**src/rtl/aurora_frame_pkg.sv**
```systemverilog
// Shared Aurora framing definitions: header IDs, control event codes and FSM encodings.
// Used by both the TX framer and the RX deframer.
package aurora_frame_pkg;

    localparam logic [31:0] HDR_CTRL = 32'h55aa_0001;
    localparam logic [31:0] HDR_EDS  = 32'h55aa_0002;
    localparam logic [31:0] HDR_ENC  = 32'h55aa_0003;
    localparam logic [31:0] HDR_FBC  = 32'h55aa_0004;

    // Control codes double as the bit index of the matching pending flag.
    localparam logic [1:0] CODE_EDS_END   = 2'd0;
    localparam logic [1:0] CODE_EDS_START = 2'd1;
    localparam logic [1:0] CODE_FBC_START = 2'd2;
    localparam logic [1:0] CODE_FBC_END   = 2'd3;

    typedef enum logic [3:0] {
        ST_IDLE = 4'b0001,
        ST_HDR  = 4'b0010,
        ST_CTRL = 4'b0100,
        ST_DATA = 4'b1000
    } frame_state_t;

    typedef enum logic [1:0] {
        SRC_CTRL = 2'd0,
        SRC_ENC  = 2'd1,
        SRC_EDS  = 2'd2,
        SRC_FBC  = 2'd3
    } frame_src_t;

    function automatic logic [63:0] frame_hdr(input logic [31:0] id, input logic [15:0] len);
        return {16'h0, len, id};
    endfunction

endpackage

```
**src/rtl/aurora_chup_qualify.sv**
```systemverilog
// Channel-up debounce: tx_en asserts once CHANNEL_UP has been continuously high
// for CHUP_DLY cycles and drops on the first low sample.
module aurora_chup_qualify #(
    parameter int CHUP_DLY = 16
) (
    input  logic USER_CLK,
    input  logic RESET,
    input  logic CHANNEL_UP,
    output logic tx_en
);

    localparam int CNT_W = $clog2(CHUP_DLY + 1);

    logic [CNT_W-1:0] cnt;

    always_ff @(posedge USER_CLK) begin
        if (RESET || !CHANNEL_UP) begin
            cnt <= '0;
        end else if (cnt != CNT_W'(CHUP_DLY)) begin
            cnt <= cnt + CNT_W'(1);
        end
    end

    assign tx_en = (cnt == CNT_W'(CHUP_DLY));

endmodule

```
**src/rtl/aurora_64b66b_frame_tx.sv**
```systemverilog
// Aurora 64B66B user-side framer: arbitrates control events and EDS/FBC/encoder
// payload bursts into header-prefixed frames on the AXI4-Stream TX interface.
module aurora_64b66b_frame_tx
    import aurora_frame_pkg::*;
#(
    parameter int EDS_PAYLOAD_LEN = 1025,
    parameter int FBC_PAYLOAD_LEN = 1025,
    parameter int ENC_PAYLOAD_LEN = 4,
    parameter int CHUP_DLY        = 16
) (
    input  logic        USER_CLK,
    input  logic        RESET,
    input  logic        CHANNEL_UP,
    input  logic        eds_start_i,
    input  logic        eds_end_i,
    input  logic        fbc_start_i,
    input  logic        fbc_end_i,
    input  logic        eds_frame_req_i,
    input  logic        fbc_frame_req_i,
    input  logic        data_tvalid_i,
    input  logic [63:0] data_tdata_i,
    output logic        data_tready_o,
    input  logic        enc_frame_req_i,
    input  logic        enc_tvalid_i,
    input  logic [63:0] enc_tdata_i,
    output logic        enc_tready_o,
    output logic        tx_tvalid_o,
    output logic [63:0] tx_tdata_o,
    output logic [7:0]  tx_tkeep_o,
    output logic        tx_tlast_o,
    input  logic        tx_tready_i,
    output logic        tx_busy_o,
    output logic        frame_abort_o
);

    frame_state_t state, state_n;
    frame_src_t   sel, sel_n;
    logic [1:0]   code, code_n;
    logic [15:0]  len, len_n, cnt, cnt_n;
    logic [3:0]   pend, pend_set, pend_clr;
    logic         tvalid_n, tlast_n, abort_n, start;
    logic [63:0]  tdata_n, src_data;
    logic [31:0]  hdr_id;
    logic         tx_en, qualified, out_load, src_valid, src_ready, src_fire;

    aurora_chup_qualify #(.CHUP_DLY(CHUP_DLY)) u_chup (
        .USER_CLK   (USER_CLK),
        .RESET      (RESET),
        .CHANNEL_UP (CHANNEL_UP),
        .tx_en      (tx_en)
    );

    // Raw CHANNEL_UP is included so a channel drop aborts on the very edge it is seen.
    assign qualified = tx_en && CHANNEL_UP;
    assign out_load  = !tx_tvalid_o || tx_tready_i;
    assign pend_set  = {fbc_end_i, fbc_start_i, eds_start_i, eds_end_i};

    assign src_data  = (sel == SRC_ENC) ? enc_tdata_i : data_tdata_i;
    assign src_valid = (sel == SRC_ENC) ? enc_tvalid_i : data_tvalid_i;
    assign src_ready = qualified && (state == ST_DATA) && out_load && !(tx_tvalid_o && tx_tlast_o);
    assign src_fire  = src_ready && src_valid;

    assign data_tready_o = src_ready && ((sel == SRC_EDS) || (sel == SRC_FBC));
    assign enc_tready_o  = src_ready && (sel == SRC_ENC);
    assign tx_tkeep_o    = 8'hFF;
    assign tx_busy_o     = (state != ST_IDLE);

    always_comb begin
        state_n  = state;
        sel_n    = sel;
        code_n   = code;
        len_n    = len;
        cnt_n    = cnt;
        tvalid_n = tx_tvalid_o;
        tdata_n  = tx_tdata_o;
        tlast_n  = tx_tlast_o;
        abort_n  = 1'b0;
        pend_clr = '0;
        start    = 1'b0;
        hdr_id   = HDR_CTRL;
        if (!qualified) begin
            state_n  = ST_IDLE;
            tvalid_n = 1'b0;
            tdata_n  = '0;
            tlast_n  = 1'b0;
            abort_n  = (state != ST_IDLE);
        end else begin
            unique case (state)
                ST_IDLE: begin
                    if (pend != '0) begin
                        start = 1'b1;
                        sel_n = SRC_CTRL;
                        len_n = 16'd1;
                        for (int i = 3; i >= 0; i--) begin
                            if (pend[i]) code_n = i[1:0];
                        end
                    end else if (enc_frame_req_i) begin
                        start  = 1'b1;
                        sel_n  = SRC_ENC;
                        len_n  = 16'(ENC_PAYLOAD_LEN);
                        hdr_id = HDR_ENC;
                    end else if (eds_frame_req_i) begin
                        start  = 1'b1;
                        sel_n  = SRC_EDS;
                        len_n  = 16'(EDS_PAYLOAD_LEN);
                        hdr_id = HDR_EDS;
                    end else if (fbc_frame_req_i) begin
                        start  = 1'b1;
                        sel_n  = SRC_FBC;
                        len_n  = 16'(FBC_PAYLOAD_LEN);
                        hdr_id = HDR_FBC;
                    end
                    if (start) begin
                        tdata_n  = frame_hdr(hdr_id, len_n);
                        tvalid_n = 1'b1;
                        tlast_n  = 1'b0;
                        state_n  = ST_HDR;
                    end
                end
                ST_HDR: begin
                    if (tx_tready_i) begin
                        cnt_n = '0;
                        if (sel == SRC_CTRL) begin
                            tdata_n = {62'h0, code};
                            tlast_n = 1'b1;
                            state_n = ST_CTRL;
                        end else begin
                            tvalid_n = 1'b0;
                            state_n  = ST_DATA;
                        end
                    end
                end
                ST_CTRL: begin
                    if (tx_tready_i) begin
                        tvalid_n       = 1'b0;
                        tlast_n        = 1'b0;
                        pend_clr[code] = 1'b1;
                        state_n        = ST_IDLE;
                    end
                end
                ST_DATA: begin
                    if (tx_tvalid_o && tx_tlast_o) begin
                        if (tx_tready_i) begin
                            tvalid_n = 1'b0;
                            tlast_n  = 1'b0;
                            state_n  = ST_IDLE;
                        end
                    end else if (src_fire) begin
                        tdata_n  = src_data;
                        tvalid_n = 1'b1;
                        cnt_n    = cnt + 16'd1;
                        tlast_n  = ((cnt + 16'd1) == len);
                    end else if (out_load) begin
                        tvalid_n = 1'b0;
                    end
                end
                default: state_n = ST_IDLE;
            endcase
        end
    end

    always_ff @(posedge USER_CLK) begin
        if (RESET) begin
            state         <= ST_IDLE;
            sel           <= SRC_CTRL;
            code          <= '0;
            len           <= '0;
            cnt           <= '0;
            pend          <= '0;
            tx_tvalid_o   <= 1'b0;
            tx_tdata_o    <= '0;
            tx_tlast_o    <= 1'b0;
            frame_abort_o <= 1'b0;
        end else begin
            state         <= state_n;
            sel           <= sel_n;
            code          <= code_n;
            len           <= len_n;
            cnt           <= cnt_n;
            pend          <= (pend & ~pend_clr) | pend_set;
            tx_tvalid_o   <= tvalid_n;
            tx_tdata_o    <= tdata_n;
            tx_tlast_o    <= tlast_n;
            frame_abort_o <= abort_n;
        end
    end

endmodule

```
**config.mk**
```make
export PLATFORM = asap7
export DESIGN_NAME = aurora_64b66b_frame_tx
export DESIGN_NICKNAME = d
export VERILOG_FILES = /design/src/rtl/aurora_frame_pkg.sv /design/src/rtl/aurora_chup_qualify.sv /design/src/rtl/aurora_64b66b_frame_tx.sv
export SDC_FILE = /design/constraint.sdc
export NUM_CORES = 1
export LEC_CHECK = 0
export BUFFER_PORTS_ARGS = -buffer_cell BUFx4_ASAP7_75t_R
export CORE_ASPECT_RATIO = 0.75
export CORE_MARGIN = 2.5
export CORE_UTILIZATION = 40
export CORNER = BC
export CTS_CLUSTER_DIAMETER = 10
export DETAILED_ROUTE_END_ITERATION = 7
export GPL_TIMING_DRIVEN = 0
export HOLD_SLACK_MARGIN = 6.0
export PLACE_DENSITY_LB_ADDON = 0.1
export SLEW_MARGIN = 40
export SYNTH_ARGS = -nofsm -noshare
export SYNTH_HDL_FRONTEND = slang
export SYNTH_SLANG_ARGS = --single-unit
```
**constraint.sdc**
```tcl
# times in ps, capacitances in fF
create_clock -name USER_CLK -period 270 [get_ports USER_CLK]
set_input_delay 54 -clock USER_CLK [delete_from_list [all_inputs] [get_ports USER_CLK]]
set_output_delay 54 -clock USER_CLK [all_outputs]
set_load 2 [all_outputs]
```
### Yosys cells after proc, flatten, opt, wreduce, memory -nomap -nowiden

Index checks and enable logic that the tools add are counted.

* equal/unequal tests: 20
* bitwise gates (word level): 4
* magnitude comparators: 2
* add/sub/neg operators: 2
* reduce and logical (&&, ||, !) cells: 31
* muxes and demuxes: 60

Operators by type and width (number)
* $mux W64: 6
* $pmux W64 S3: 1
* $mux W16: 7
* $mux W4: 8
* $pmux W16 S2: 1
* $mux W1: 21
* $add A16 B1 Y16 const B: 1
* $eq A16 B16 Y1: 1
* $mux W2: 8
* $pmux W4 S4: 1
* $reduce_and A5 Y1: 3
* $mux W3: 4
* $reduce_bool A4 Y1: 3
* $ne A2 B2 Y1 const B: 5
* $logic_and A1 B1 Y1: 9
* $reduce_and A3 Y1: 3
* $pmux W1 S4: 2
* $reduce_and A6 Y1: 1
* $add A5 B1 Y5 const B: 1
* $eq A5 B5 Y1 const B: 1
* $ne A5 B5 Y1 const B: 1
* $and A4 B4 Y4: 1
* $eq A2 B2 Y1 const B: 2
* $eq A4 B1 Y1 const B: 1
* 21 further kinds: 27

* register bits after elaboration: 116
* output and inout bits: 78
* logic and storage cells: 130
* bits of input ports: 141

### Longest topological paths before layout

Gate-level depths: netlist of the first run.

* depth in word-level cells: 10
* depth in mapped cells: 10
* mapped depth without buffers: 7

### Hierarchy

Synthesis of the first run repeated with hierarchy kept, for this count alone.

* cell total of the unflattened synthesis: 866
* area total of the unflattened synthesis: 100.004 um^2

Modules (own cells, without submodules)
* aurora_64b66b_frame_tx: area each 96.534 um^2, sequential area each 32.368 um^2, cells each 844, instances 1
* aurora_chup_qualify: area each 3.470 um^2, sequential area each 1.458 um^2, cells each 22, instances 1

### Least setup slack after synthesis of the first run

No wires, ideal clock.

* path kind: register to register
* start: reg tx_tvalid_o
* end: reg tx_tdata_o[2]
* stages on the path, launching flop included: 10
* path buffers: 2
* path slack: 15.7 ps
* arrival time: 239.1 ps
* required time: 254.8 ps
* period minus slack after synthesis: 254.3 ps
* library setup time: 15.2 ps
* cell sequence: DFFHQNx1 > OR2x2 > AND5x1 > AND3x1 > NAND2x1 > AO211x2 > BUFx3 > BUFx3 > NAND2x1 > OA211x2

* cells in the longest elaborated chain, start to end: 7
* elaborated cells between the ends (all ways): 10
* those cells by class: 2 x eq/ne; 8 x reduce/logical

RTL lines
* from (decl): RTL line aurora_64b66b_frame_tx.sv:27 `output logic tx_tvalid_o,`
* from (signal assigned): RTL line aurora_64b66b_frame_tx.sv:181 `tx_tvalid_o <= tvalid_n;`
* $logic_not A1 Y1: RTL line aurora_64b66b_frame_tx.sv:55 `assign out_load = !tx_tvalid_o || tx_tready_i;`
* $logic_or A1 B1 Y1: RTL line aurora_64b66b_frame_tx.sv:55
* $logic_and A1 B1 Y1 (2 in series): RTL line aurora_64b66b_frame_tx.sv:60 `assign src_ready = qualified && (state == ST_DATA) && out_load && !(tx_tvalid_o && tx_tlast_o);`
* $logic_and A1 B1 Y1: RTL line aurora_64b66b_frame_tx.sv:61 `assign src_fire = src_ready && src_valid;`
* $ne A2 B2 Y1 (no line)
* $reduce_and A6 Y1 (no line) *
* to (signal assigned): RTL line aurora_64b66b_frame_tx.sv:182 `tx_tdata_o <= tdata_n;`
* to (decl): RTL line aurora_64b66b_frame_tx.sv:28 `output logic [63:0] tx_tdata_o,`

Mark *: on every way between the ends. The rest lies on a longest branch, timed or not.
A chain may end at the register's enable or synchronous reset.

### Worst setup path in the final report of the first run

* start: reg tx_tvalid_o
* end: out data_tready_o

* cells in the longest elaborated chain, start to end: 5
* elaborated cells between the ends (all ways): 7
* those cells by class: 7 x reduce/logical

RTL lines
* $logic_not A1 Y1: RTL line aurora_64b66b_frame_tx.sv:55
* $logic_or A1 B1 Y1: RTL line aurora_64b66b_frame_tx.sv:55
* $logic_and A1 B1 Y1: RTL line aurora_64b66b_frame_tx.sv:60
* $logic_and A1 B1 Y1 *: RTL line aurora_64b66b_frame_tx.sv:60
* $logic_and A1 B1 Y1 *: RTL line aurora_64b66b_frame_tx.sv:63 `assign data_tready_o = src_ready && ((sel == SRC_EDS) || (sel == SRC_FBC));`
* to (decl): RTL line aurora_64b66b_frame_tx.sv:22 `output logic data_tready_o,`

Marked as above.

==> results of run 1 <==
==> through the flow <==
| step | total power, mW | utilization, % | TNS (ps) |
|---|---|---|---|
| 2_1_floorplan | 0.729 | - | 0 |
| 3_3_place_gp | 0.809 | 50.7 | -981 |
| 3_5_place_dp | 0.809 | 50.7 | -998 |
| 4_1_cts | 1.65 | 53.6 | 0 |
| 5_1_grt | 1.68 | 54.0 | -3.49 |
| 6_report | 1.65 | 54.0 | 0 |
==> worst paths after layout <==
kind                               start  depth (start not counted)                     endpoint
max             tx_tvalid_o$_SDFFE_PP0P_                          5                data_tready_o
min                            eds_end_i                          3           pend[0]$_SDFF_PP0_
max reg2reg           pend[1]$_SDFF_PP0_                          9  tx_tdata_o[22]$_SDFFE_PP0P_
min reg2reg  tx_tdata_o[41]$_SDFFE_PP0P_                          2  tx_tdata_o[41]$_SDFFE_PP0P_
==> worst max-delay path: stages (launching register included) <==
cell      delay (ps)
DFFHQNx2          41
OR2x2             18
AND5x2            28
AND3x4            25
AND2x4            15
BUFx4             18
==> flip-flops by register name, indices dropped and copies added, names as in the netlist <==
register and cells:
tx_tlast_o 1, len 16, u_chup.cnt 5, pend 4
state 4, cnt 16, sel 2, tx_tvalid_o 1
code 2, frame_abort_o 1, tx_tdata_o 64
==> routing by layer <==
metal,vias to the layer above,wire length [um]
M7,-,0
M2,4543,1320
M5,0,262
M3,539,1250
M1,3440,-
M6,0,0
M4,166,373
==> what timing repair did <==
item,CTS,global route
endpoints found under the hold margin,1,2
setup endpoints to repair,66,32
setup buffers,9,3
hold buffers,1,2
resized for setup,11,17
gates cloned,0,0
pin swaps,3,5
==> power breakdown <==
part	switching [mW]	internal [mW]
clock	0.288	0.566
sequential	0.00216	0.651
combinational	0.0453	0.0931
total	0.336	1.31
==> kinds of logic after synthesis <==
kind of cell / Yosys count / share of synthesized area (%)
flip-flops: 116 / 33.6
buffers and inverters: 189 / 10.9
XOR/XNOR: 23 / 3.68
AND/OR/NAND/NOR: 312 / 27.8
AO/OA/AOI/OAI: 230 / 24.0
other: 1 / 0.0435
==> final cells by class <==
cell class / count / share of cell area, %
Multi-Input combinational cell: 565 / 42.4
Inverter: 112 / 3.72
Clock inverter: 4 / 0.219
Sequential cell: 116 / 25.5
Clock buffer: 27 / 4.09
Tie cell: 8 / 0.263
Tap cell: 100 / 2.19
Timing Repair Buffer: 223 / 16.9
Buffer: 77 / 4.71
==> placed cells by master (no fill, tap or decap), types with 8 or more instances in the layout <==
cell type and count:
XNOR2x2 13, OR4x1 8, OR3x1 19, BUFx10 16
INVx1 109, BUFx4 208, AND2x2 15, DFFHQNx1 109
NOR2x1 11, AO221x1 19, OA21x2 21, AOI21x1 17
TIEHIx1 8, BUFx3 21, BUFx2 63, XOR2x2 9
AO21x1 124, NAND2x1 90, OA211x2 28, OR2x2 11
AND3x1 138
==> impl_metrics.json, run 1 <==
{
  "route.detailed.wl_per_inst_um": 2.60,
  "worst_slew_pin_slew_ps": 60.5,
  "skew_ps": 5.52,
  "synth.distinct_cells": 33,
  "synth_top_area_share_pct": 33.6,
  "ant_nets": 0,
  "port_buffers": 208,
  "yosys-top-cells-count": "AND3x1, AO21x1, DFFHQNx1",
  "grt_use_total_pct": 8.76,
  "drive_gt1_share_pct": 39.8,
  "yosysSeqAreaShare_pct": 33.6,
  "place_congestion": 0.553,
  "vias": 8688,
  "setup_ws_ps": 4.54,
  "clkTransAtPathRegs_ps": 11,
  "clockRootBuffer": "BUFx4",
  "synth-seq-cells": 116,
  "path_max_fanout": 4,
  "synth_area_per_cell_um2": 0.115,
  "max-cap-violations": 0,
  "htree_levels": 4,
  "drt_iter0_drc": 239,
  "worstPathRequired_ps": 216,
  "yosysWarnings": 1,
  "synth.most_common_cell": "AND3x1",
  "hold_slack_ps": 7.40,
  "grt.m4_usage_pct": 4.23,
  "initial_core_util_pct": 40.8,
  "cp_data_arrival_time_ps": 211,
  "relSlewSlack_pct": 81.1,
  "finalSetupViolCount": 0,
  "core_um2": 246,
  "top_level_ports": 219,
  "wl_um": 3200,
  "die_x_um": 23.3,
  "synth.area.top_cells": "DFFHQNx1, AND3x1, AO21x1, NAND2x1, INVx1",
  "synthArstFlopShare_pct": 0,
  "regArea_um2": 33.9,
  "cts_buffers": 17,
  "synthesis.area_um2": 101,
  "viasPerCell": 7.05,
  "synth_top_area_cell": "DFFHQNx1",
  "overflow": 0,
  "drc": 0,
  "min_period_ps": 265,
  "peakVddDrop_mv": 5.51,
  "start_kind": "register",
  "hold_path.class": "in2reg",
  "fp.dieH_um": 18.7,
  "criticalPathCategory": "reg2out",
  "place_ws_ps": -17.6,
  "grt_start_max_net_pins": 17,
  "dp_cells": 1186,
  "ys.flop_type": "DFFHQNx1",
  "cts_tree": "built",
  "r2r_slack_ps": 6,
  "worstSkewPairLatency_ps": 64,
  "rows": 50,
  "place_area_um2": 125,
  "globalRoutem3Util_pct": 14.2,
  "final_nets": 1261,
  "pwr_density_cell_mw_per_mm2": 12400,
  "grt.busiest_layer": "M2",
  "leakagePower_nw": 98.7,
  "clk_path_buf_depth": 2,
  "finalHoldViolations": 0,
  "use_m2_pct": 20.4,
  "grt_pass1_vias": 8010,
  "stdcell_count": 1232,
  "firstDrtPassIters": 5,
  "postLayoutCellArea_um2": 133,
  "finalMaxSlewViolations": 0,
  "dp_hpwl_um": 2570,
  "areaGrowthSynthToFinish_pct": 32.3,
  "fmax_mhz": 3770,
  "netlist_instances": 871,
  "antenna_cells": 0,
  "fill_cells": 1386,
  "cts.sinks": 116,
  "crit_path_end_kind": "output port",
  "grt_pass1_wl_um": 4670,
  "fin_crit_sh_pct": 98.3,
  "die-area_um2": 436,
  "outcome": "finished clean",
  "rsz0062_at_grt": "yes",
  "multiInputGateArea_um2": 56.4
}
Power figures use the tool's default switching activity.
==> run 2: changes to the inputs <==
--- a/config.mk
+++ b/config.mk
@@ -8,7 +8,7 @@
 export BUFFER_PORTS_ARGS = -buffer_cell BUFx4_ASAP7_75t_R
 export CORE_ASPECT_RATIO = 0.75
 export CORE_MARGIN = 2.5
-export CORE_UTILIZATION = 40
+export CORE_UTILIZATION = 34
 export CORNER = BC
 export CTS_CLUSTER_DIAMETER = 10
 export DETAILED_ROUTE_END_ITERATION = 7
==> run 2 against run 1 <==
  * Register-to-register slack hardly changed
  * Sequential power about the same
  * Combinational power is essentially flat
  * Sequential share of layout area rose by 0.073 points
  * First-iteration DRC count fell by 23%
  * Hold slack better by 5.4 ps
  * Via count decreased by 0.22%
  * Sequential cell count unchanged
  * Maximum frequency shrank 0.18%
  * Count of clock-buffer cells in the layout unchanged
  * Global-route usage is 0.80 points lower
  * Worst setup slack worse by 0.47 ps
  * Critical path type is now reg2reg
  * Largest cell class unchanged
==> impl_metrics.json, run 2 (synthesis results as in run 1) <==
{
  "outcome": "finished clean",
  "pwr-share-clk_pct": 49.4,
  "postLayoutCellArea_um2": 133,
  "wl_um": 3310,
  "leakagePower_nw": 98.0,
  "ff2ff_path_depth": 9,
  "cts_buffers": 17,
  "setup_ws_ps": 4.07,
  "ant_nets": 0,
  "max-cap-violations": 0,
  "grt_start_max_net_pins": 17,
  "viasPerCell": 7.01,
  "place_ws_ps": -27.4,
  "place_congestion": 0.554,
  "largest_registers": "tx_tdata_o (64), cnt (16), len (16)",
  "power.switching_uw": 318,
  "stdcell_count": 1237,
  "crit_path_end_kind": "register",
  "drive_gt1_share_pct": 39.4,
  "drt_iter0_drc": 183,
  "place_area_um2": 125,
  "finalMaxSlewViolations": 0,
  "power_frac_comb_pct": 8.9,
  "dp_cells": 1194,
  "worstPathRequired_ps": 322,
  "cp_data_arrival_time_ps": 318,
  "criticalPathCategory": "reg2reg",
  "die_x_um": 24.9,
  "setup_tns_ps": 0,
  "vias": 8669,
  "fmax_mhz": 3760,
  "clkTransAtPathRegs_ps": 10,
  "final_nets": 1261,
  "hold_path.class": "in2reg",
  "pwr_density_cell_mw_per_mm2": 11800,
  "rows": 54,
  "areaGrowthSynthToFinish_pct": 31.9,
  "cts_tree": "built",
  "fp.dieH_um": 19.9,
  "grt_pass1_vias": 7837,
  "grt_use_total_pct": 7.96,
  "reg2reg_to": "tx_tdata_o[10]$_SDFFE_PP0P_",
  "worst_slew_pin_slew_ps": 56.4,
  "power_mw": 1.57,
  "initial_core_util_pct": 34.9,
  "r2r_slack_ps": 4,
  "die-area_um2": 494,
  "htree_levels": 4,
  "finalSetupViolCount": 0,
  "skew_ps": 3.67,
  "overflow": 0,
  "dp_hpwl_um": 2650,
  "rsz0062_at_grt": "yes",
  "finalHoldViolations": 0,
  "final_common_cell": "BUFx4",
  "seqPwrFrac_pct": 41.8,
  "setup.worst_path.start": "pend[1]$_SDFF_PP0_",
  "start_kind": "register",
  "port_buffers": 208,
  "worstSkewPairLatency_ps": 62,
  "top_level_ports": 219,
  "clockRootBuffer": "BUFx4",
  "p_sw_share_pct": 20.3,
  "crit_end": "tx_tdata_o[10]$_SDFFE_PP0P_",
  "relSlewSlack_pct": 82.4,
  "firstDrtPassIters": 4,
  "drc": 0,
  "antenna_cells": 0,
  "r2r-start": "pend[1]$_SDFF_PP0_",
  "peakVddDrop_mv": 5.49,
  "min_period_ps": 266,
  "regMostFlops": "tx_tdata_o",
  "cts.sinks": 116,
  "final_cell_mix": "BUFx4, AND3x1, AO21x1, INVx1, DFFHQNx1",
  "internal_power_mw": 1.25,
  "path_max_fanout": 10,
  "core_um2": 288,
  "largest_register_ffs": 64,
  "fin_crit_sh_pct": 98.5,
  "clk_path_buf_depth": 2,
  "route.detailed.wl_per_inst_um": 2.67,
  "grt_pass1_wl_um": 4750
}
==> run 2: cell type report <==
class                   instances  area, um^2
repair buffers                223        22.6
clock inverters                 1      0.0729
tie cells                       8       0.350
plain buffers                  77        6.28
well taps                     108        3.15
flip-flops and latches        116        33.9
clock buffers                  27        5.00
fillers                      1608         156
inverters                     112        4.90
multi-input cells             565        56.3
==> run 2: critical path, cell delays in order, from the launching register on <==
cell and delay [ps]:
DFFHQNx1 45, AND4x1 24, BUFx2 23, AND3x2 30
AO21x1 22, AO211x2 26, BUFx4f 22, BUFx3 22
AO21x1 14, AND3x1 17
==> run 2: power groups by stage <==
stage	sequential (mW)	combinational (mW)	clock, mW
2_1_floorplan	0.673	0.0563	0
3_3_place_gp	0.673	0.137	0
3_5_place_dp	0.673	0.137	0
4_1_cts	0.654	0.138	0.782
5_1_grt	0.653	0.144	0.805
6_report	0.654	0.139	0.773
==> run 2: routing by layer <==
layer / global-route usage, % / vias to the layer above / wire (um)
M6: 0 / 0 / 0
M2: 17.9 / 4583 / 1360
M5: 4.38 / 2 / 279
M3: 13.1 / 492 / 1320
M7: 0 / - / 0
M1: - / 3437 / -
M4: 4.05 / 155 / 350
==> run 2: repair_timing <==
item	CTS	global route
pin swaps	5	3
hold buffers	2	0
setup endpoints to repair	67	53
gates resized for setup	15	12
setup buffers	8	5
hold endpoints to repair	2	0
==> run 2: worst min-delay path by stage <==
stage,start,to,slack [ps],cells after the start
after global routing,eds_end_i,pend[0]$_SDFF_PP0_,10,3
after CTS,eds_end_i,pend[0]$_SDFF_PP0_,9,3
after global placement,tx_tdata_o[40]$_SDFFE_PP0P_,tx_tdata_o[40]$_SDFFE_PP0P_,45,2
after floorplan,tx_tdata_o[15]$_SDFFE_PP0P_,tx_tdata_o[15]$_SDFFE_PP0P_,44,2
after detailed placement,tx_tdata_o[35]$_SDFFE_PP0P_,tx_tdata_o[35]$_SDFFE_PP0P_,45,2
final,eds_start_i,pend[1]$_SDFF_PP0_,13,3
==> run 2: stage by stage <==
step	utilization (%)	hold WS, ps
CTS	45.7	8.94
global placement	43.5	44.7
finish	46.0	12.8
global route	46.0	10.1
detailed placement	43.5	44.6
floorplan	-	43.7
==> run 3: changes to the inputs <==
--- a/config.mk
+++ b/config.mk
@@ -10,6 +10,7 @@
 export CORE_MARGIN = 2.5
 export CORE_UTILIZATION = 34
 export CORNER = BC
+export CTS_BUF_LIST = BUFx4_ASAP7_75t_R BUFx8_ASAP7_75t_R BUFx16f_ASAP7_75t_R
 export CTS_CLUSTER_DIAMETER = 10
 export DETAILED_ROUTE_END_ITERATION = 7
 export GPL_TIMING_DRIVEN = 0
==> run 3 against run 2 <==
  * The flow now finishes with violations (setup timing)
  * Hold slack about the same
  * First-iteration DRC count down 8.2%
  * Sequential share of layout area down 0.65 points
  * Clock power up 29%
  * Routed wire length up 0.60%
  * Register-to-register slack about the same
  * Die area unchanged
  * Sequential cell count unchanged
  * Design area up 2.6%
  * Combinational power about the same
==> impl_metrics.json, run 3 (synthesis results as in run 1) <==
{
  "hold_path.class": "in2reg",
  "clkTransAtPathRegs_ps": 10,
  "leakagePower_nw": 102,
  "initial_core_util_pct": 34.9,
  "firstDrtPassIters": 4,
  "drt_iter0_drc": 168,
  "die_x_um": 24.9,
  "drc": 0,
  "grt_start_max_net_pins": 17,
  "cpLargestDelayFamily": "simple AND/OR/NAND/NOR gates",
  "violations": "setup timing",
  "power_frac_comb_pct": 7.9,
  "dr_wl_m4_um": 366,
  "hp-start": "tx_tready_i",
  "max-cap-violations": 0,
  "antenna_cells": 0,
  "hold_slack_ps": 12.9,
  "outcome": "finished, violations left",
  "port_buffers": 208,
  "start_kind": "register",
  "clockRootBuffer": "BUFx4",
  "vias": 8792,
  "ff2ff_path_depth": 9,
  "crit_path_max_incr_delay_ps": 45,
  "core_um2": 288,
  "final_common_cell": "BUFx4",
  "pwr_density_cell_mw_per_mm2": 13200,
  "drive_gt1_share_pct": 40.4,
  "postLayoutCellArea_um2": 136,
  "pwr-share-clk_pct": 55.6,
  "fin_util_pct": 47.2,
  "peakVddDrop_mv": 6.62,
  "route.m3.wl_um": 1330,
  "top_level_ports": 219,
  "critical-path-slowest-cell": "DFFHQNx1",
  "grt_pass1_vias": 7904,
  "p_sw_share_pct": 20.2,
  "setup_ws_ps": -5.79,
  "areaGrowthSynthToFinish_pct": 35.3,
  "min_period_ps": 276,
  "cts_buffers": 17,
  "wl_um": 3330,
  "cp_num_buf_inv": 1,
  "worstPathRequired_ps": 216,
  "route.detailed.wl_per_inst_um": 2.65,
  "clk_path_buf_depth": 2,
  "criticalPathCategory": "reg2out",
  "viasPerCell": 7.00,
  "ant_nets": 0,
  "path_max_fanout": 4,
  "largest_registers": "tx_tdata_o (64), cnt (16), len (16)",
  "largest_register_ffs": 64,
  "cp_cell_sequence": "OR2x2, AND5x2, AND3x4, AND2x4, BUFx6f",
  "hold_end": "state[1]$_SDFFE_PP0P_",
  "fin_crit_sh_pct": 102,
  "place_area_um2": 125,
  "whs_path_depth": 3,
  "power.switching_uw": 362,
  "stdcell_count": 1256,
  "internal_power_mw": 1.43,
  "place_congestion": 0.554,
  "power_mw": 1.79,
  "fmax_mhz": 3630,
  "drt-m2-wl_um": 1350,
  "cts.sinks": 116,
  "place_ws_ps": -27.4,
  "r2r_slack_ps": 3,
  "reg2reg_to": "tx_tdata_o[10]$_SDFFE_PP0P_",
  "finalHoldViolations": 0,
  "dp_hpwl_um": 2650,
  "setup_tns_ps": -9.35,
  "finalMaxSlewViolations": 0,
  "final_nets": 1280,
  "rows": 54,
  "r2r-start": "pend[1]$_SDFF_PP0_",
  "overflow": 0,
  "fp.dieH_um": 19.9,
  "final_cell_mix": "BUFx4, AND3x1, AO21x1, DFFHQNx1, INVx1",
  "grt_use_total_pct": 7.98,
  "finalSetupViolCount": 2,
  "relSlewSlack_pct": 74.4,
  "rsz0062_at_grt": "yes",
  "worst_slew_pin_slew_ps": 82.0,
  "skew_ps": 6.07,
  "die-area_um2": 494,
  "dp_cells": 1194,
  "grt_pass1_wl_um": 4780,
  "cp_data_arrival_time_ps": 222,
  "crit_path_end_kind": "output port",
  "htree_levels": 4,
  "seqPwrFrac_pct": 36.5,
  "worstSkewPairLatency_ps": 79,
  "cts_tree": "built",
  "regMostFlops": "tx_tdata_o"
}
==> run 3: changes by cell type in the layout (fill, tap and decap cells not counted), moves of 4 or more <==
cell	delta
BUFx10	-16
BUFx16f	+16
BUFx4f	-10
BUFx2	+8
BUFx6f	+8
BUFx3	+7
BUFx8	+6
INVx2	+6
BUFx12	-4
==> run 3: timing repair <==
item / in CTS / in global routing
setup endpoints to repair: 68 / 67
setup buffers: 11 / 12
hold buffers: 11 / 0
pin swaps: 5 / 6
hold endpoints to repair: 11 / 0
gates cloned: 0 / 0
resized for setup: 22 / 21
==> run 3: cell type report <==
class / count / area, um^2
clock inverters: 5 / 0.306
fillers: 1612 / 152
clock buffers: 23 / 6.28
flip-flops and latches: 116 / 33.9
well taps: 108 / 3.15
repair buffers: 242 / 24.2
multi-input cells: 565 / 56.3
tie cells: 8 / 0.350
plain buffers: 77 / 6.62
inverters: 112 / 4.93
==> run 3: worst max-delay path by stage <==
| stage | depth (start not counted) | start | endpoint |
|---|---|---|---|
| after floorplan | 9 | tx_tvalid_o$_SDFFE_PP0P_ | tx_tdata_o[2]$_SDFFE_PP0P_ |
| after global placement | 9 | CHANNEL_UP | tx_tdata_o[41]$_SDFFE_PP0P_ |
| after detailed placement | 9 | CHANNEL_UP | tx_tdata_o[36]$_SDFFE_PP0P_ |
| after CTS | 5 | tx_tvalid_o$_SDFFE_PP0P_ | enc_tready_o |
| after global routing | 5 | tx_tlast_o$_SDFFE_PP0P_ | data_tready_o |
| final | 5 | tx_tlast_o$_SDFFE_PP0P_ | data_tready_o |
==> run 3: worst reg2reg max path, stage delays in order (launching register included) <==
cell and delay [ps]:
DFFHQNx1 45, AND4x1 25, BUFx2 22, AND3x2 32, AO21x1 23, AO211x2 27, BUFx6f 23, BUFx4f 24
AO21x1 15, AND3x1 18
==> run 3: metal layers <==
metal | global-route usage [%] | vias up | part of all wire (%)
M1 | - | 3475 | -
M2 | 17.9 | 4656 | 41
M3 | 13.2 | 503 | 40
M4 | 4.01 | 156 | 11
M5 | 4.45 | 2 | 8.5
M6 | 0 | 0 | 0
M7 | 0 | - | 0
==> run 3: power groups by stage <==
stage / Sequential [mW] / Clock [mW] / Combinational [mW]
floorplan: 0.673 / 0 / 0.0563
CTS: 0.655 / 1.01 / 0.141
finish: 0.655 / 0.998 / 0.142
global route: 0.654 / 1.03 / 0.148
global placement: 0.673 / 0 / 0.137
detailed placement: 0.673 / 0 / 0.137
